===== src/rtl/alu_op_sequencer.sv =====
// Issue side of the ALU: latches one op, holds ALU inputs for a settle window, captures LO/HI.
// Result valid S edges after accept (rejects after 1); out_ready low holds DONE and blocks new requests.
module alu_op_sequencer #(
  parameter int SETTLE_SIMPLE = 1,
  parameter int SETTLE_MULDIV = 4
) (
  input  logic        clk,
  input  logic        clear,
  input  logic        in_valid,
  output logic        in_ready,
  input  logic [3:0]  in_cntrl,
  input  logic [31:0] in_a,
  input  logic [31:0] in_b,
  output logic [31:0] alu_a,
  output logic [31:0] alu_b,
  output logic [3:0]  alu_cntrl,
  input  logic [31:0] alu_c_lo,
  input  logic [31:0] alu_c_hi,
  output logic        out_valid,
  input  logic        out_ready,
  output logic [31:0] out_lo,
  output logic [31:0] out_hi,
  output logic        out_err
);

  localparam int MAXS = (SETTLE_MULDIV > SETTLE_SIMPLE) ? SETTLE_MULDIV : SETTLE_SIMPLE;
  localparam int CW   = (MAXS < 2) ? 1 : $clog2(MAXS + 1);

  localparam logic [3:0] OP_MUL = 4'd10;
  localparam logic [3:0] OP_DIV = 4'd11;

  typedef enum logic [1:0] {IDLE, EXEC, DONE} state_t;

  state_t        state_q, state_d;
  logic [CW-1:0] cnt_q, cnt_d;
  logic [31:0]   a_q, a_d, b_q, b_d;
  logic [3:0]    cntrl_q, cntrl_d;
  logic [31:0]   lo_q, lo_d, hi_q, hi_d;
  logic          err_q, err_d;
  logic          rej_q, rej_d;
  logic          in_reject;
  logic          in_muldiv;

  assign in_reject = (in_cntrl > OP_DIV) || ((in_cntrl == OP_DIV) && (in_b == 32'd0));
  assign in_muldiv = (in_cntrl == OP_MUL) || (in_cntrl == OP_DIV);

  always_comb begin
    state_d = state_q;
    cnt_d   = cnt_q;
    a_d     = a_q;
    b_d     = b_q;
    cntrl_d = cntrl_q;
    lo_d    = lo_q;
    hi_d    = hi_q;
    err_d   = err_q;
    rej_d   = rej_q;
    case (state_q)
      IDLE: begin
        if (in_valid) begin
          a_d     = in_a;
          b_d     = in_b;
          cntrl_d = in_cntrl;
          state_d = EXEC;
          rej_d   = in_reject;
          // Rejected ops spend a single EXEC cycle with capture suppressed.
          if (in_reject)      cnt_d = CW'(1);
          else if (in_muldiv) cnt_d = CW'(SETTLE_MULDIV);
          else                cnt_d = CW'(SETTLE_SIMPLE);
        end
      end
      EXEC: begin
        if (cnt_q == CW'(1)) begin
          state_d = DONE;
          if (rej_q) begin
            err_d = 1'b1;
          end else begin
            err_d = 1'b0;
            lo_d  = alu_c_lo;
            if ((cntrl_q == OP_MUL) || (cntrl_q == OP_DIV)) hi_d = alu_c_hi;
          end
        end else begin
          cnt_d = cnt_q - CW'(1);
        end
      end
      DONE: begin
        if (out_ready) state_d = IDLE;
      end
      default: state_d = IDLE;
    endcase
  end

  always_ff @(posedge clk) begin
    if (clear) begin
      state_q <= IDLE;
      cnt_q   <= '0;
      a_q     <= '0;
      b_q     <= '0;
      cntrl_q <= '0;
      lo_q    <= '0;
      hi_q    <= '0;
      err_q   <= 1'b0;
      rej_q   <= 1'b0;
    end else begin
      state_q <= state_d;
      cnt_q   <= cnt_d;
      a_q     <= a_d;
      b_q     <= b_d;
      cntrl_q <= cntrl_d;
      lo_q    <= lo_d;
      hi_q    <= hi_d;
      err_q   <= err_d;
      rej_q   <= rej_d;
    end
  end

  assign in_ready  = (state_q == IDLE);
  assign out_valid = (state_q == DONE);
  assign alu_a     = a_q;
  assign alu_b     = b_q;
  assign alu_cntrl = cntrl_q;
  assign out_lo    = lo_q;
  assign out_hi    = hi_q;
  assign out_err   = err_q;

endmodule


===== config.mk =====
export PLATFORM = ihp-sg13g2
export DESIGN_NAME = alu_op_sequencer
export DESIGN_NICKNAME = d
export VERILOG_FILES = /design/src/rtl/alu_op_sequencer.sv
export SDC_FILE = /design/constraint.sdc
export NUM_CORES = 1
export LEC_CHECK = 0
export BUFFER_PORTS_ARGS = -buffer_cell sg13g2_buf_2
export CORE_MARGIN = 20
export CORE_UTILIZATION = 54
export CTS_CLUSTER_DIAMETER = 50
export CTS_CLUSTER_SIZE = 4
export DETAILED_ROUTE_END_ITERATION = 10
export PLACE_DENSITY = 0.85
export RECOVER_POWER = 50
export SLEW_MARGIN = 20
export SYNTH_ARGS = -nofsm -noshare
export SYNTH_HDL_FRONTEND = slang
export SYNTH_SLANG_ARGS = --single-unit

===== constraint.sdc =====
create_clock -name clk -period 2.1 [get_ports clk]
set_input_delay 0.315 -clock clk [delete_from_list [all_inputs] [get_ports clk]]
set_output_delay 0.315 -clock clk [all_outputs]
set_load 0.01 [all_outputs]

### Yosys cells after proc, flatten, opt, wreduce, memory -nomap -nowiden

Index checks and enable logic that the tools add are counted.

| storage, ports and cells | value |
|---|---|
| register bits | 139 |
| input bits | 136 |
| logic and storage cells | 46 |
| output and inout bits | 135 |

| operators by class | value |
|---|---|
| equality and inequality tests | 11 |
| order comparisons | 1 |
| mux-type cells | 10 |
| bitwise operators | 1 |
| reductions and logical operators | 13 |
| add/subtract/negate cells | 1 |

Operators by type and width:

| cell | count |
|---|---|
| 32-bit zero test | 1 |
| 4-bit equality test, second input constant | 4 |
| 3-bit 2-to-1 mux | 4 |
| 3-bit AND reduction | 3 |
| 2-bit 2-to-1 mux | 3 |
| 2-bit inequality test, second input constant | 3 |
| 2-bit case mux with 3 select lines | 1 |
| 3-bit case mux with 2 select lines | 1 |
| 4-bit > comparator, second input constant | 1 |
| 2-bit AND reduction | 2 |
| 4-bit AND reduction | 1 |
| 3-bit by 1-bit equality test with 1-bit output, second input constant | 1 |
| 1-bit logical OR | 3 |
| 3-bit by 1-bit subtractor with 3-bit output, second input constant | 1 |
| 2-bit by 1-bit equality test with 1-bit output, second input constant | 1 |
| 2-bit equality test, second input constant | 1 |
| 2-bit zero test | 1 |
| 2-bit by 1-bit inequality test with 1-bit output, second input constant | 1 |
| 2-bit nonzero test | 1 |
| 1-bit logical AND | 1 |
| 1-bit 2-to-1 mux | 1 |
| 1-bit NOT | 1 |

### Longest topological paths before layout

Gate-level depths: netlist (run 1).

| depth | value |
|---|---|
| word-level depth | 6 |
| gate-level depth with buffers | 9 |

### Least setup slack after synthesis (run 1)

Ideal clock, no wire load.

| path | value |
|---|---|
| kind | reg-to-reg |
| start point | reg state_q[0] |
| end point | reg hi_q[10] (netlist: out_hi[10]) |
| period minus slack after synthesis | 1.177 ns |
| path slack | 0.923 ns |
| cell stages (with the launch flop) | 10 |
| data arrival time | 1.048 ns |
| buffers on the path | 4 |
| required time | 1.972 ns |
| cells stage by stage | dfrbpq_1 -> buf_8 -> nand3b_1 -> nor4_2 -> buf_2 -> and4_1 -> buf_8 -> buf_16 -> nand2_2 -> a21oi_2 |

| on the way | value |
|---|---|
| cells in the longest elaborated chain, start to end | 2 |

Ends and longest elaborated chain:

| element | RTL line | text |
|---|---|---|
| start: declaration | 34 | `state_t state_q, state_d;` |
| start signal: assignment | 104 | `state_q <= state_d;` |
| 2-bit by 1-bit equality test with 1-bit output | 57 | `case (state_q)` |
| 4-bit AND reduction (no line) | - |  |
| end signal: assignment | 110 | `hi_q <= hi_d;` |
| end: declaration | 38 | `logic [31:0] lo_q, lo_d, hi_q, hi_d;` |

No other way between the ends.
A chain may end at the register's enable or synchronous reset.

### Worst setup path in the final report (run 1)

| path | value |
|---|---|
| start point | reg cnt_q[1] |
| end point | reg hi_q[26] (netlist: out_hi[26]) |

| on the way | value |
|---|---|
| cells in the longest elaborated chain, start to end | 2 |

Ends and longest elaborated chain:

| element | RTL line | text |
|---|---|---|
| start: declaration | 35 | `logic [CW-1:0] cnt_q, cnt_d;` |
| start signal: assignment | 105 | `cnt_q <= cnt_d;` |
| 3-bit by 1-bit equality test with 1-bit output | 72 | `if (cnt_q == CW'(1)) begin` |
| 4-bit AND reduction (no line) | - |  |

No other way between the ends.

==> impl_metrics.toml, run 1 <==
[clock_tree]
cts_resized = 0
cts_tree = "built"
cts_buffer_depth = 3
postCtsHoldBufs = 0
cts_root_buf = "buf_8"
cts.clk_slew.worst_paths_ps = 20
cts_made_buffers = 49
h-tree-depth = 5
cts.sinks = 139
cts_setup_buffers = 0
clk_latency_ps = 370

[finish]
layout.nets = 1254
area_growth_pct = 41.1
final_util = 0.793
antenna_cells = 0
multi_input_area_um2 = 3910
regArea_um2 = 6810
fillers = 868
drive_above_1_share = 0.225

[logic_synthesis]
synthCells = 643
synth.distinct_cells = 30
avgSynthCellArea_um2 = 17.7
yosysWarnings = 1
synth_ff_type = "dfrbpq_1"
synth_top_cell_by_area = "dfrbpq_1"
synthMostInstantiatedCell = "nand2_1"
seq_area_frac_synth = 0.600
ys_ff_latch = 139
netlist.area_leader.share = 0.600
synth.area.top_cells = "dfrbpq_1 (60%), nand2_1 (15%), a21oi_1 (8.5%), a21oi_2 (3.8%), nand2_2 (2.9%)"
syn_area_um2 = 11400
ys_top_cells_by_count = "nand2_1 (237), dfrbpq_1 (139), a21oi_1 (106), buf_1 (33)"

[worst_hold_path]
hp-class = "in -> reg"
holdCritStartpoint = "alu_c_hi[24]"
worstHoldEndpoint = "out_hi[24]"
holdPathStages = 3

[route]
dr.first_iter.drc_count = 330
wl_per_cell_um = 25.2
via_per_inst = 5.10
drc_errors = 0
detail-route-antenna-nets = 0
metal3_wirelength_um = 12100
wl_metal4_um = 922
routed_wl_um = 28400
vias = 5743
drt_first_pass_iters = 4
wl_metal2_um = 15300

[critical_path]
cp_max_fo = 8
r2r-start = "cnt_q[1]"
crit_path_start_kind = "register"
r2r_cells = 6
cp.arrival_ps = 1960
cp.buffers_inverters = 1
required_ps = 2330
path_class = "reg -> reg"
cp_slowest_cell = "nand4_1"
worstPathCellList = "nand3b_1, nor4_2, nand4_1, buf_1, nand2_1, a21oi_2"
cpPeakStageDelay_ps = 480
crit_family = "simple AND/OR/NAND/NOR gates"
r2r_slack_ps = 370
critPathCaptureType = "register"
reg2reg_to = "out_hi[26]"

[timing]
min_period_over_period = 0.824
fmax_mhz = 578
grt_setup_unrepaired = "no"
skew_ps = 12.3
fin_crit_ps = 1730
fin_setup_tns_ps = 0
worst_slew_pin_slew_ps = 432
hold_violations = 0
setup_violations = 0
max_slew_margin = 0.828
drv_fanout = 1
slew_viol_final = 0

[floorplan]
taps = 0
core_area_um2 = 20200
rows = 37
start_util = 0.562
fp.dieW_um = 185
ios = 271
fp.dieH_um = 185
die_area_um2 = 34200

[global_routing]
grt_use_total = 0.110
grt_overflow = 0
antenna_found_initial = 0
grt_pass1_wl_um = 42000
grt_pass1_vias = 5887
grt_max_degree = 17

[run]
maxCapViolCount = 0

[place]
post-dp-hpwl_um = 22700
place_congestion = 0.595
port_buffers = 270

[power]
power.density_nw_per_um2 = 466
peakVddDrop_uv = 7200
leakage_nw = 365

[outcome]
status = "finished, violations left"
violations = "max-fanout violations"
-- metal layers --
layer	vias up	part of all wire	track usage
Metal2	2569	0.54	0.287
Metal5	-	0.000070	0
Metal4	2	0.032	0.00119
Metal1	3044	-	-
Metal3	128	0.43	0.165
-- where the power goes --
part           internal [W]  switching, W
clock network       0.00227      0.000956
logic              0.000176      0.000279
registers           0.00374     0.0000422
-- final cells by class --
class                      instances  area share
sequential                       139       0.425
tie                              139      0.0630
inverter                           7     0.00238
clock inverter                    11     0.00374
multi-input combinational        447       0.244
timing repair buffer             335       0.168
clock buffer                      49      0.0939
-- stage by stage --
| step | hold WS [ps] | instances | total power (W) | instance area [µm²] | worst slack [ps] |
|---|---|---|---|---|---|
| 3_3_place_gp | 284 | 1067 | 0.00427 | 14700 | 511 |
| 6_report | 119 | 1127 | 0.00746 | 16000 | 370 |
| 5_1_grt | 94.4 | 1127 | 0.00768 | 16000 | 216 |
| 4_1_cts | 100 | 1127 | 0.00751 | 16300 | 402 |
| 2_1_floorplan | 303 | 781 | 0.00403 | 12400 | 923 |
| 3_5_place_dp | 289 | 1067 | 0.00428 | 14700 | 409 |
-- worst max path at each step --
stage          startpoint         end  slack (ps)  cells past startpoint
2_1_floorplan  state_q[0]  out_hi[10]         920                      9
3_3_place_gp     cnt_q[1]   out_hi[4]         510                      6
3_5_place_dp     cnt_q[1]  out_hi[26]         410                      6
4_1_cts          cnt_q[1]  out_hi[26]         400                      6
5_1_grt          cnt_q[1]   out_hi[0]         220                      6
6_report         cnt_q[1]  out_hi[26]         370                      6
-- worst register-to-register path, stage delays in order (launching register included) --
cell and delay [ps]:
dfrbpq_1 200, nand3b_1 180, nor4_2 360, nand4_1 480
buf_1 240, nand2_1 90, a21oi_2 60
-- layout by cell type (no fill, tap or decap), types with 4 or more instances in the layout --
cell / instances
buf_16: 16
buf_1: 191
a21oi_2: 30
nand4_1: 4
nor2_1: 8
buf_8: 33
inv_1: 18
tiehi: 139
nand2_2: 30
nand2_1: 237
nor3_1: 4
nor4_1: 7
dfrbpq_1: 139
buf_2: 144
a21oi_1: 106
-- kinds of logic (layout without fill, tap and decap cells) --
logic type,count (synthesis),count (layout),synth area share
AOI/OAI and AO/OA,142,142,0.130
buffers and inverters,56,402,0.0551
DFF,139,139,0.600
muxes,1,1,0.00160
other,1,139,0.000639
and+or+nand+nor,304,304,0.213
-- flip-flops by register name (all words and copies together), names as in the netlist --
signal / flops
alu_b: 32
rej_q: 1
out_hi: 32
alu_a: 32
state_q: 2
out_err: 1
out_lo: 32
cnt_q: 3
alu_cntrl: 4
Power figures use the tool's default switching activity.
==> inputs of run 2 (changes only) <==
--- a/config.mk
+++ b/config.mk
@@ -5,13 +5,14 @@
 export SDC_FILE = /design/constraint.sdc
 export NUM_CORES = 1
 export LEC_CHECK = 0
+export ABC_AREA = 1
 export BUFFER_PORTS_ARGS = -buffer_cell sg13g2_buf_2
 export CORE_MARGIN = 20
-export CORE_UTILIZATION = 54
+export CORE_UTILIZATION = 49
 export CTS_CLUSTER_DIAMETER = 50
 export CTS_CLUSTER_SIZE = 4
 export DETAILED_ROUTE_END_ITERATION = 10
-export PLACE_DENSITY = 0.85
+export PLACE_DENSITY = 0.79
 export RECOVER_POWER = 50
 export SLEW_MARGIN = 20
 export SYNTH_ARGS = -nofsm -noshare
==> constraint.sdc (replaced) <==
create_clock -name clk -period 1.7 [get_ports clk]
set_input_delay 0.255 -clock clk [delete_from_list [all_inputs] [get_ports clk]]
set_output_delay 0.255 -clock clk [all_outputs]
set_load 0.01 [all_outputs]
==> impl_metrics.toml, run 2 <==
[critical_path]
path_class = "reg -> reg"
cp_slowest_cell = "dfrbpq_1"
cp.buffers_inverters = 4
r2r_cells = 9
cpMostUsedCell = "buf_1"
crit_path_start_kind = "register"
cp.arrival_ps = 1610
cp.depth = 9
cpPeakStageDelay_ps = 190
required_ps = 1930
crit_family = "buffers and inverters"
critPathCaptureType = "register"
worstPathCellList = "inv_1, nor2_2, nand2_2, nor2_2, buf_1, buf_1, buf_1, o21ai_1, a21oi_1"
cp_max_fo = 8

[route]
wl_metal2_um = 15100
vias = 5743
wl_metal4_um = 812
drt_first_pass_iters = 4
detail-route-antenna-nets = 0
wl_per_cell_um = 23.8
drc_errors = 0
via_per_inst = 4.97
dr.first_iter.drc_count = 285
metal3_wirelength_um = 11700
routed_wl_um = 27600

[global_routing]
grt_max_degree = 17
grt_overflow = 0
grt_use_total = 0.101
antenna_found_initial = 0
grt_pass1_vias = 5684
grt_pass1_wl_um = 40400

[finish]
layout_common_cells = "buf_1 (214), inv_1 (146), a21oi_1 (141)"
drive_above_1_share = 0.165
final_common_cell = "buf_1"
layout.nets = 1283
antenna_cells = 0
design_area_um2 = 15900
area_growth_pct = 45.7

[place]
port_buffers = 270
post-dp-hpwl_um = 21900
placed_cell_area_um2 = 14500
place_congestion = 0.583

[floorplan]
die_area_um2 = 35800
taps = 0
rows = 38
fp.dieH_um = 189
ios = 271
fp.dieW_um = 189
core_area_um2 = 21400
start_util = 0.510

[worst_hold_path]
hp-class = "in -> reg"
holdPathStages = 3

[run]
maxCapViolCount = 0

[power]
seq_power_share = 0.505
swShare = 0.177
p_sw_w = 0.00167
peakVddDrop_uv = 20000
pwr-share-comb = 0.070
power.density_nw_per_um2 = 594
p_int_w = 0.00776
leakage_nw = 439
clkPwrFrac = 0.424

[clock_tree]
cts_tree = "built"
cts.sinks = 139
postCtsHoldBufs = 0
clk_latency_ps = 370
cts_resized = 0
cts_made_buffers = 49
cts_setup_buffers = 0
h-tree-depth = 5
cts_root_buf = "buf_8"
cts.clk_slew.worst_paths_ps = 30
cts_buffer_depth = 3

[timing]
drv_fanout = 1
setup_violations = 0
skew_ps = 6.45
worst_slew_pin_slew_ps = 193
max_slew_margin = 0.923
grt_setup_unrepaired = "no"
hold_violations = 0
slew_viol_final = 0
min_period_over_period = 0.812
fin_setup_tns_ps = 0
fmax_mhz = 724
fin_crit_ps = 1380

[logic_synthesis]
synth.distinct_cells = 18
synthCells = 651
synth_top_cell_by_area = "dfrbpq_1"
synth.area.top_cells = "dfrbpq_1 (63%), a21oi_1 (12%), o21ai_1 (11%), inv_1 (6.7%), buf_1 (1.9%)"
avgSynthCellArea_um2 = 16.7
synthMostInstantiatedCell = "a21oi_1"
ys_ff_latch = 139
ys_top_cells_by_count = "a21oi_1 (141), dfrbpq_1 (139), inv_1 (134), o21ai_1 (133), buf_1 (28)"
seq_area_frac_synth = 0.625
syn_area_um2 = 10900
yosysWarnings = 1
synth_ff_type = "dfrbpq_1"
netlist.area_leader.share = 0.625

[outcome]
violations = "max-fanout violations"
status = "finished, violations left"
## run 2: cell count changes after synthesis, moves of 6 or more
cell,before,now
inv_1,7,134
o21ai_1,1,133
a21oi_1,106,141
a21oi_2,30,0
nand2_2,30,1
nor4_1,7,0
buf_2,4,10
nand2_1,237,18
nor2_1,8,22
## run 2: worst register-to-register path, stage by stage, from the launching register on
cell and delay, ps:
dfrbpq_1 190, inv_1 50, nor2_2 140, nand2_2 100
nor2_2 90, buf_1 160, buf_1 160, buf_1 190
o21ai_1 90, a21oi_1 90
## run 2: area by class of cell
cell class | count | area, µm²
fill | 1040 | 5500
multi-input combinational | 331 | 2950
timing repair buffer | 351 | 2800
sequential | 139 | 6810
tie | 139 | 1010
clock buffer | 49 | 1500
inverter | 136 | 742
clock inverter | 11 | 59.9
## run 2: layer usage
layer / vias to the layer above / part of all wire / GRT usage
Metal5: - / 0.00018 / 0
Metal2: 2545 / 0.55 / 0.267
Metal3: 123 / 0.42 / 0.151
Metal1: 3073 / - / -
Metal4: 2 / 0.029 / 0.000870
## run 2: final timing paths
check | startpoint | endpoint | slack, ps
setup / recovery | state_q[0] | out_lo[20] | 320
hold / removal | alu_c_lo[19] | out_lo[19] | 50
setup reg to reg | state_q[0] | out_lo[20] | 320
hold reg to reg | alu_a[12] | alu_a[12] | 280
## run 2: logic make-up after synthesis
| group | Yosys count | synth area share |
|---|---|---|
| AOI/OAI and AO/OA | 274 | 0.228 |
| buffers and inverters | 180 | 0.103 |
| DFF | 139 | 0.625 |
| and+or+nand+nor | 56 | 0.0412 |
| xor gates and xnor gates | 1 | 0.00133 |
| other | 1 | 0.000666 |
## run 2: stage by stage
| step | hold slack (ps) | setup WS [ps] | std cells | total power, W | utilization |
|---|---|---|---|---|---|
| CTS | 32.1 | 317 | 1156 | 0.00950 | 0.754 |
| detailed placement | 276 | 328 | 1096 | 0.00549 | 0.681 |
| global route | 30.1 | 151 | 1156 | 0.00971 | 0.742 |
| global placement | 273 | 422 | 1092 | 0.00547 | 0.679 |
| floorplan | 290 | 752 | 789 | 0.00512 | - |
| finish | 53.0 | 320 | 1156 | 0.00942 | 0.742 |
## run 2: power groups by stage
stage | sequential (W) | clock [W] | combinational (W)
2_1_floorplan | 0.00483 | 0 | 0.000288
3_3_place_gp | 0.00479 | 0 | 0.000677
5_1_grt | 0.00478 | 0.00419 | 0.000740
4_1_cts | 0.00477 | 0.00404 | 0.000700
3_5_place_dp | 0.00480 | 0 | 0.000693
6_report | 0.00476 | 0.00400 | 0.000664
==> inputs of run 3 (changes only) <==
--- a/config.mk
+++ b/config.mk
@@ -8,11 +8,11 @@
 export ABC_AREA = 1
 export BUFFER_PORTS_ARGS = -buffer_cell sg13g2_buf_2
 export CORE_MARGIN = 20
-export CORE_UTILIZATION = 49
+export CORE_UTILIZATION = 44
 export CTS_CLUSTER_DIAMETER = 50
 export CTS_CLUSTER_SIZE = 4
 export DETAILED_ROUTE_END_ITERATION = 10
-export PLACE_DENSITY = 0.79
+export PLACE_DENSITY = 0.74
 export RECOVER_POWER = 50
 export SLEW_MARGIN = 20
 export SYNTH_ARGS = -nofsm -noshare
==> constraint.sdc (replaced) <==
create_clock -name clk -period 1.19 [get_ports clk]
set_input_delay 0.1785 -clock clk [delete_from_list [all_inputs] [get_ports clk]]
set_output_delay 0.1785 -clock clk [all_outputs]
set_load 0.01 [all_outputs]
==> impl_metrics.toml, run 3 (synthesized netlist as in run 2, its figures left out) <==
[outcome]
status = "finished, violations left"
violations = "max-fanout violations"

[power]
seq_power_share = 0.501
clkPwrFrac = 0.418
p_sw_w = 0.00238
pwr-share-comb = 0.081
power.density_nw_per_um2 = 798
p_int_w = 0.0112
leakage_nw = 541
swShare = 0.175
peakVddDrop_uv = 9740

[global_routing]
antenna_found_initial = 0
grt_overflow = 0
grt_max_degree = 17
grt_pass1_vias = 6022
grt_use_total = 0.0960
grt_pass1_wl_um = 42000

[route]
detail-route-antenna-nets = 0
drt_first_pass_iters = 4
via_per_inst = 4.88
routed_wl_um = 28600
vias = 5911
wl_per_cell_um = 23.6
dr.first_iter.drc_count = 231
drc_errors = 0

[finish]
layout.nets = 1338
layoutNonFillerInstCount = 1211
layout_common_cells = "buf_1 (178), buf_2 (156), inv_1 (144)"
antenna_cells = 0
area_growth_pct = 56.4
final_common_cell = "buf_1"
drive_above_1_share = 0.194

[clock_tree]
cts_root_buf = "buf_8"
clk_latency_ps = 370
h-tree-depth = 5
cts_buffer_depth = 3
cts_tree = "built"
cts.clk_slew.worst_paths_ps = 20
cts_made_buffers = 49
cts.sinks = 139

[critical_path]
crit_family = "buffers and inverters"
path_class = "reg -> reg"
worstPathCellList = "inv_2, nor3_2, nand2_2, nor2_2, buf_8, buf_4, buf_4, o21ai_1, a21oi_1"
cp.buffers_inverters = 4
cp_max_fo = 8
r2r_slack_ps = 40
required_ps = 1430
cpPeakStageDelay_ps = 200
cpMostUsedCell = "buf_4"
cp_slowest_cell = "dfrbpq_2"
cp.arrival_ps = 1380
crit_path_start_kind = "register"
critPathCaptureType = "register"

[floorplan]
core_area_um2 = 23700
start_util = 0.459
rows = 40
fp.dieW_um = 197
fp.dieH_um = 197
die_area_um2 = 38900
taps = 0
ios = 271

[timing]
max_slew_margin = 0.921
drv_fanout = 1
layout_setup_ws_ps = 44.7
slew_viol_final = 0
setup_violations = 0
skew_ps = 7.68
fin_setup_tns_ps = 0
worst_slew_pin_slew_ps = 199
hold_violations = 0
min_period_over_period = 0.962
fmax_mhz = 873
grt_setup_unrepaired = "yes"
fin_crit_ps = 1150

[run]
maxCapViolCount = 0

[place]
place_congestion = 0.584
dp_cells = 1094
post-dp-hpwl_um = 22100
pre_cts_ws_ps = -42.9
port_buffers = 270

[worst_hold_path]
hp-class = "in -> reg"
## run 3: cell count changes in the layout (fill, tap and decap cells not counted), sizes merged
| cell | delta |
|---|---|
| dlygate4sd3 | +52 |
| buf | +3 |
## run 3: per-stage QoR
step | hold WS [ps] | instance area, µm² | util | total power, W
6_report | 22.2 | 17000 | 0.718 | 0.0136
5_1_grt | 1.38 | 17000 | 0.718 | 0.0140
4_1_cts | 0.00291 | 17000 | 0.715 | 0.0137
3_5_place_dp | 277 | 14600 | 0.616 | 0.00787
3_3_place_gp | 274 | 14600 | 0.616 | 0.00784
2_1_floorplan | 278 | 11900 | - | 0.00731
## run 3: routing by layer
layer,vias up,wire [µm],track usage
Metal5,-,0,0
Metal4,0,508,0
Metal3,96,12300,0.149
Metal2,2621,15800,0.246
Metal1,3194,-,-
## run 3: tightest hold or removal path, stage by stage
cell and delay (ps):
buf_2 60, o21ai_1 90, a21oi_1 30
## run 3: path summary, 6_finish.rpt
kind	from	to	depth (start not counted)
worst max-delay path	cnt_q[0]	out_lo[28]	9
worst min-delay path	in_b[16]	alu_b[16]	3
worst max register to register	cnt_q[0]	out_lo[28]	9
worst min register to register	out_hi[15]	out_hi[15]	2
## run 3: power by group through the flow
stage | logic (W) | clock network, W | registers [W]
5_1_grt | 0.00122 | 0.00597 | 0.00683
3_5_place_dp | 0.00101 | 0 | 0.00686
3_3_place_gp | 0.000995 | 0 | 0.00685
6_report | 0.00110 | 0.00568 | 0.00681
4_1_cts | 0.00111 | 0.00574 | 0.00681
2_1_floorplan | 0.000411 | 0 | 0.00690
## run 3: layout make-up
cell class	instances	area (µm²)
fill	1169	6700
inverter	136	746
tie	139	1010
clock inverter	11	59.9
sequential	139	6810
timing repair buffer	406	3950
multi-input combinational	331	2960
clock buffer	49	1500
## run 3: timing repair
item | in CTS | in global routing
setup buffers | 0 | 6
setup endpoints to repair | 18 | 54
gates cloned | 0 | 0
gates resized for setup | 6 | 31
hold endpoints to repair | 50 | 5
hold buffers | 47 | 5
pin swaps | 0 | 7
